## src/rtl/conv_pkg.sv

```systemverilog
// Shared definitions for the convolution patch scheduler: FSM state encoding,
// kernel tap count and tap index width.
package conv_pkg;

  localparam int KERNEL_TAPS = 9;
  localparam int TAP_IDX_W   = 4;

  localparam logic [KERNEL_TAPS-1:0] TAP_MASK_FULL = '1;

  typedef enum logic [2:0] {
    ST_IDLE,
    ST_LOAD_KERNEL,
    ST_RUN,
    ST_DRAIN,
    ST_DONE
  } state_e;

  function automatic logic tap_idx_valid(input logic [TAP_IDX_W-1:0] idx);
    return idx < TAP_IDX_W'(KERNEL_TAPS);
  endfunction

endpackage

```

## src/rtl/conv_pipe_tracker.sv

```systemverilog
// Shift register that mirrors the multiplication core pipeline: carries a
// valid bit plus a payload per stage and advances only while enabled.
module conv_pipe_tracker #(
  parameter int PIPE_LAT  = 3,
  parameter int PAYLOAD_W = 8
) (
  input  logic                 clk,
  input  logic                 rst,
  input  logic                 en,
  input  logic                 clr,
  input  logic                 in_vld,
  input  logic [PAYLOAD_W-1:0] in_data,
  output logic                 out_vld,
  output logic [PAYLOAD_W-1:0] out_data,
  output logic                 empty
);

  logic [PIPE_LAT-1:0]  vld_q, vld_d, src_vld;
  logic [PAYLOAD_W-1:0] data_q [PIPE_LAT];
  logic [PAYLOAD_W-1:0] data_d [PIPE_LAT];
  logic [PAYLOAD_W-1:0] src_data [PIPE_LAT];

  genvar gi;
  generate
    for (gi = 0; gi < PIPE_LAT; gi++) begin : g_stage
      if (gi == 0) begin : g_head
        assign src_vld[gi]  = in_vld;
        assign src_data[gi] = in_data;
      end else begin : g_body
        assign src_vld[gi]  = vld_q[gi-1];
        assign src_data[gi] = data_q[gi-1];
      end
    end
  endgenerate

  always_comb begin
    vld_d = en ? src_vld : vld_q;
    // A clear must also drop the stage being loaded this cycle.
    if (clr) begin
      vld_d = '0;
    end
    for (int i = 0; i < PIPE_LAT; i++) begin
      data_d[i] = en ? src_data[i] : data_q[i];
    end
  end

  always_ff @(posedge clk or posedge rst) begin
    if (rst) begin
      vld_q <= '0;
      for (int i = 0; i < PIPE_LAT; i++) begin
        data_q[i] <= '0;
      end
    end else begin
      vld_q <= vld_d;
      for (int i = 0; i < PIPE_LAT; i++) begin
        data_q[i] <= data_d[i];
      end
    end
  end

  assign out_vld  = vld_q[PIPE_LAT-1];
  assign out_data = data_q[PIPE_LAT-1];
  assign empty    = ~|vld_q;

endmodule

```

## src/rtl/conv_patch_scheduler.sv

```systemverilog
// Sequences a convolution job: loads the 3x3 kernel, issues grid patches
// row-major to the multiplication core and tracks results to the consumer.
module conv_patch_scheduler
  import conv_pkg::*;
#(
  parameter int FMS_PATCH_SIZE    = 4,
  parameter int KERNEL_DATA_WIDTH = 8,
  parameter int PIPE_LAT          = 3,
  parameter int IDX_W             = 8
) (
  input  logic                                clk,
  input  logic                                rst,
  input  logic                                start,
  input  logic                                abort,
  input  logic [IDX_W-1:0]                    cfg_rows,
  input  logic [IDX_W-1:0]                    cfg_cols,
  input  logic                                kwr_vld,
  input  logic [TAP_IDX_W-1:0]                kwr_idx,
  input  logic signed [KERNEL_DATA_WIDTH-1:0] kwr_x,
  input  logic signed [KERNEL_DATA_WIDTH-1:0] kwr_y,
  input  logic                                patch_vld,
  output logic                                patch_rdy,
  output logic                                core_clk_en,
  output logic                                core_data_vld,
  output logic signed [KERNEL_DATA_WIDTH-1:0] kernel_x [KERNEL_TAPS],
  output logic signed [KERNEL_DATA_WIDTH-1:0] kernel_y [KERNEL_TAPS],
  output logic                                res_vld,
  input  logic                                res_rdy,
  output logic [IDX_W-1:0]                    res_row,
  output logic [IDX_W-1:0]                    res_col,
  output logic                                res_last,
  output logic                                busy,
  output logic                                done
);

  localparam int PAY_W = 2 * IDX_W + 1;

  generate
    if (PIPE_LAT < 1 || FMS_PATCH_SIZE < 1) begin : g_param_check
      $error("conv_patch_scheduler: PIPE_LAT and FMS_PATCH_SIZE must be >= 1");
    end
  endgenerate

  state_e                         state_q, state_d;
  logic [IDX_W-1:0]               rows_q, rows_d, cols_q, cols_d;
  logic [IDX_W-1:0]               row_q, row_d, col_q, col_d;
  logic [KERNEL_TAPS-1:0]         mask_q, mask_d;
  logic signed [KERNEL_DATA_WIDTH-1:0] kx_q [KERNEL_TAPS];
  logic signed [KERNEL_DATA_WIDTH-1:0] kx_d [KERNEL_TAPS];
  logic signed [KERNEL_DATA_WIDTH-1:0] ky_q [KERNEL_TAPS];
  logic signed [KERNEL_DATA_WIDTH-1:0] ky_d [KERNEL_TAPS];

  logic             stall, issue, is_last;
  logic             tail_vld, pipe_empty;
  logic [PAY_W-1:0] tail_data;

  always_comb begin
    stall     = tail_vld & ~res_rdy;
    is_last   = (row_q == rows_q - IDX_W'(1)) && (col_q == cols_q - IDX_W'(1));
    patch_rdy = (state_q == ST_RUN) & ~stall;
    issue     = patch_vld & patch_rdy;

    state_d = state_q;
    rows_d  = rows_q;
    cols_d  = cols_q;
    row_d   = row_q;
    col_d   = col_q;
    mask_d  = mask_q;
    kx_d    = kx_q;
    ky_d    = ky_q;

    if (abort) begin
      state_d = ST_IDLE;
    end else begin
      case (state_q)
        ST_IDLE: begin
          if (start) begin
            rows_d  = cfg_rows;
            cols_d  = cfg_cols;
            row_d   = '0;
            col_d   = '0;
            mask_d  = '0;
            state_d = ST_LOAD_KERNEL;
          end
        end
        ST_LOAD_KERNEL: begin
          if (kwr_vld && tap_idx_valid(kwr_idx)) begin
            for (int t = 0; t < KERNEL_TAPS; t++) begin
              if (kwr_idx == TAP_IDX_W'(t)) begin
                kx_d[t]   = kwr_x;
                ky_d[t]   = kwr_y;
                mask_d[t] = 1'b1;
              end
            end
          end
          // An empty grid still completes the job, just without issuing.
          if (mask_d == TAP_MASK_FULL) begin
            state_d = (rows_q == '0 || cols_q == '0) ? ST_DONE : ST_RUN;
          end
        end
        ST_RUN: begin
          if (issue) begin
            if (is_last) begin
              state_d = ST_DRAIN;
            end else if (col_q == cols_q - IDX_W'(1)) begin
              col_d = '0;
              row_d = row_q + IDX_W'(1);
            end else begin
              col_d = col_q + IDX_W'(1);
            end
          end
        end
        ST_DRAIN: begin
          if (pipe_empty) begin
            state_d = ST_DONE;
          end
        end
        ST_DONE: begin
          state_d = ST_IDLE;
        end
        default: begin
          state_d = ST_IDLE;
        end
      endcase
    end
  end

  always_ff @(posedge clk or posedge rst) begin
    if (rst) begin
      state_q <= ST_IDLE;
      rows_q  <= '0;
      cols_q  <= '0;
      row_q   <= '0;
      col_q   <= '0;
      mask_q  <= '0;
      for (int t = 0; t < KERNEL_TAPS; t++) begin
        kx_q[t] <= '0;
        ky_q[t] <= '0;
      end
    end else begin
      state_q <= state_d;
      rows_q  <= rows_d;
      cols_q  <= cols_d;
      row_q   <= row_d;
      col_q   <= col_d;
      mask_q  <= mask_d;
      kx_q    <= kx_d;
      ky_q    <= ky_d;
    end
  end

  conv_pipe_tracker #(
    .PIPE_LAT  (PIPE_LAT),
    .PAYLOAD_W (PAY_W)
  ) u_tracker (
    .clk      (clk),
    .rst      (rst),
    .en       (~stall),
    .clr      (abort),
    .in_vld   (issue),
    .in_data  ({is_last, row_q, col_q}),
    .out_vld  (tail_vld),
    .out_data (tail_data),
    .empty    (pipe_empty)
  );

  assign core_clk_en   = ~stall;
  assign core_data_vld = issue;
  assign kernel_x      = kx_q;
  assign kernel_y      = ky_q;
  assign res_vld       = tail_vld;
  assign res_last      = tail_data[PAY_W-1];
  assign res_row       = tail_data[2*IDX_W-1:IDX_W];
  assign res_col       = tail_data[IDX_W-1:0];
  assign busy          = (state_q != ST_IDLE);
  assign done          = (state_q == ST_DONE);

endmodule

```

## config.mk

```make
export PLATFORM = ihp-sg13g2
export DESIGN_NAME = conv_patch_scheduler
export DESIGN_NICKNAME = d
export VERILOG_FILES = /design/src/rtl/conv_pkg.sv /design/src/rtl/conv_pipe_tracker.sv /design/src/rtl/conv_patch_scheduler.sv
export SDC_FILE = /design/constraint.sdc
export NUM_CORES = 1
export LEC_CHECK = 0
export ABC_CLOCK_PERIOD_IN_PS = 6570
export BUFFER_PORTS_ARGS = -buffer_cell sg13g2_buf_2
export CAP_MARGIN = 15
export CORE_MARGIN = 24
export CORE_UTILIZATION = 55
export CTS_CLUSTER_DIAMETER = 60
export DETAILED_ROUTE_END_ITERATION = 10
export PLACE_DENSITY = 0.81
export SYNTH_ARGS = -nofsm -noshare
export SYNTH_HDL_FRONTEND = slang
export SYNTH_SLANG_ARGS = --single-unit
```

## constraint.sdc

```tcl
create_clock -name clk -period 6.57 [get_ports clk]
set_clock_uncertainty 0.15 [all_clocks]
set_input_delay 0.657 -clock clk [delete_from_list [all_inputs] [get_ports clk]]
set_output_delay 0.657 -clock clk [all_outputs]
set_load 0.02 [all_outputs]
```

==> run_results.csv <==
group,metric,value,unit
layout,syn2layout_area_growth,18.60,%
detailed_routing,viasPerCell,6.096,
worst_setup_path,cp-end-kind,"asynchronous set/reset pin",
timing,setup_viol,0,
floorplan,die_y,234.1,microns
synthesis,synth-main-ff-cell,"dfrbpq_1",
detailed_routing,wl_per_cell,32.77,microns
synthesis,synth_cells,835,
detailed_routing,drt-pass1-iter-count,4,
synthesis,ys_warn_count,1,
timing,finalCritPeriodShare,34.61,%
clocking,cts_made_buffers,41,
timing,final.setup.tns,0,ps
worst_setup_path,path_depth,8,
floorplan,core-area,33700,sq um
synthesis,avgSynthCellArea,22.81,sq um
global_routing,grt_pass1_wl,53.60,mm
worst_setup_path,cpPeakStageDelay,260,ps
min_path,worstHoldPathType,"reg -> reg",
synthesis,yosysSeqAreaShare,62.24,%
timing,finalCriticalPeriod,2274,ps
worst_setup_path,crit_fanout,8,
timing,hold_slack,130.2,ps
worst_setup_path,cp_cell_sequence,"buf_2, inv_1, buf_1, buf_1, buf_1, buf_1, buf_1, buf_1",
timing,drv_fanout,0,
layout,final_util,67.03,%
timing,rsz0062_at_grt,"false",
clocking,clk_latency,290,ps
power,power.leakage,870.5,nW
synthesis,ys_ff_latch,242,
worst_setup_path,crit_family,"buffers and inverters",
floorplan,initial_core_util,56.51,%
clocking,cts_resized,0,
floorplan,rows,48,
clocking,cts_hold_buffers,0,
placed_design,port_buffers,209,
min_path,hold_path_depth,2,
detailed_routing,ant_nets,0,
clocking,clockBufferDepth,3,
global_routing,grt_max_degree,9,
timing,tightest_slew,501.6,ps
timing,setup_slack,4296,ps
layout,drive_above_1_share,23.97,%
worst_setup_path,rr_worst_depth,7,
worst_setup_path,cp.buffers_inverters,8,
synthesis,syn_nets,878,
synthesis,syn_area,19050,sq um
floorplan,die_w,234.1,microns
floorplan,fp.dieArea,54800,sq um
layout,n_antenna_cell,0,
worst_setup_path,worstPathRequired,6530,ps
global_routing,grt_usage,8.585,%
clocking,cts_tree,"built",
timing,clock.fmax,439.8,MHz
synthesis,ys_types,35,
placed_design,place.gp.congestion,0.5911,
flow_run,cap_viol_max_count,0,
global_routing,grt_pass1_vias,7181,
detailed_routing,drt_iter0_drc,334,
clocking,cts.htree.levels,3,
worst_setup_path,worstSetupPathType,"in -> async",
timing,slew-limit-headroom,80.00,%
placed_design,dp_slack,3970,ps
clocking,clock_sinks,242,
detailed_routing,wl,35.82,mm
worst_setup_path,cpMaxStageDelayCell,"buf_1",
worst_setup_path,cp_common_cell,"buf_1",
outcome,status,"completed",
clocking,cts_setup_buffers,0,
floorplan,tap_cells,0,
global_routing,antenna_found_initial,0,
power,power_density,209.8,nW/um^2
timing,drv_slew,0,
global_routing,grt_overflow_total,0,
detailed_routing,drcViolationCount,0,
timing,hold_viol,0,
worst_setup_path,start_kind,"input pin",
layout,nets,1133,
power,max-vdd-ir-drop,2.099,mV
clocking,cts-root-buf,"buf_8",
worst_setup_path,cp.arrival,2230,ps
detailed_routing,vias,6663,
clocking,clkTransAtPathRegs,20,ps
floorplan,ios,210,
placed_design,place_hpwl,28.43,mm
## registers in the layout, summed over array words and instances (netlist names)
| signal | flops |
|---|---|
| col_q | 8 |
| cols_q | 8 |
| u_tracker.data_q | 34 |
| rows_q | 8 |
| kernel_y | 72 |
| state_q | 3 |
| u_tracker.vld_q | 3 |
| u_tracker.out_data | 17 |
| kernel_x | 72 |
| row_q | 8 |
| mask_q | 9 |
## layout by cell type (no fill, tap or decap), types with 17 or more instances in the layout
cell	n
dfrbpq_1	242
nand3_1	17
buf_1	87
o21ai_1	37
inv_1	31
buf_16	33
nand2_1	50
nor3_1	17
nor2_1	28
a21oi_1	24
mux2_1	201
buf_2	209
## per-stage QoR
| stage | instance area [sq um] | instances | power [mW] |
|---|---|---|---|
| 2_1_floorplan | 19050 | 835 | 3.274 |
| 3_3_place_gp | 20850 | 1047 | 3.493 |
| 3_5_place_dp | 20850 | 1047 | 3.515 |
| 4_1_cts | 22590 | 1093 | 4.759 |
| 5_1_grt | 22590 | 1093 | 4.912 |
| 6_report | 22590 | 1093 | 4.739 |
## kinds of logic after synthesis
kind of cell	Yosys count	share of synthesized area, %
AOI/OAI and AO/OA	86	4.551
xor gates and xnor gates	10	0.7621
buffers and inverters	115	4.696
DFF	242	62.24
muxes	202	19.25
and+or+nand+nor	180	8.497
## final timing paths
check	start	end	slack [ps]
max	rst	kernel_x[1]	4300
min	u_tracker.data_q[40]	u_tracker.data_q[40]	130
max reg2reg	rows_q[1]	row_q[2]	4600
min reg2reg	u_tracker.data_q[40]	u_tracker.data_q[40]	130
max in group clk	res_rdy	core_data_vld	4410
min in group asynchronous	rst	state_q[1]	550
## final cells by class
type | count | area, sq um
multi-input cells | 478 | 6298
fillers | 1491 | 11110
clock inverters | 4 | 30.84
inverters | 31 | 170.6
repair buffers | 296 | 2527
clock buffers | 42 | 1709
flip-flops and latches | 242 | 11860
## synth_stat cells (2+ instances only)
master	number	share of area (%)
a21oi_1	24	1.1
and2_1	15	0.71
o21ai_1	37	1.8
inv_1	30	0.86
or3_1	3	0.20
nor2_1	28	1.1
nand2b_1	5	0.24
a21o_1	7	0.47
nand4_1	3	0.17
mux2_1	201	19
buf_1	72	2.7
xnor2_1	6	0.46
buf_8	2	0.25
nor4_2	3	0.34
a22oi_1	10	0.57
xor2_1	4	0.30
dfrbpq_1	242	62
nor3_1	17	0.81
nand3_1	17	0.81
buf_4	5	0.38
nor2b_1	15	0.71
nand2_1	50	1.9
nand3b_1	5	0.33
nor4_1	7	0.40
or2_1	5	0.24
or4_1	4	0.30
a221oi_1	7	0.53
buf_2	4	0.19
## where the power goes
group / internal, mW / switching (mW) / total, mW
clock network: 0.832 / 0.418 / 1.25
registers: 2.52 / 0.176 / 2.70
logic: 0.377 / 0.412 / 0.789
total: 3.73 / 1.01 / 4.74
## worst reg2reg max path, delay by kind of cell (launching register included)
kind | cells | stage delay, ps
AO/OA/AOI/OAI | 4 | 940
flip-flops | 1 | 230
multiplexers | 1 | 160
AND/OR/NAND/NOR | 2 | 370
## metal layers
layer   up-vias  global-route usage, %  wire (microns)
Metal1     3574                      -               -
Metal2     3016                  19.92           17920
Metal3       71                  14.89           17430
Metal4        2                      0             458
Metal5        -                      0              14
No activity file was read; power rests on OpenSTA's default activity.
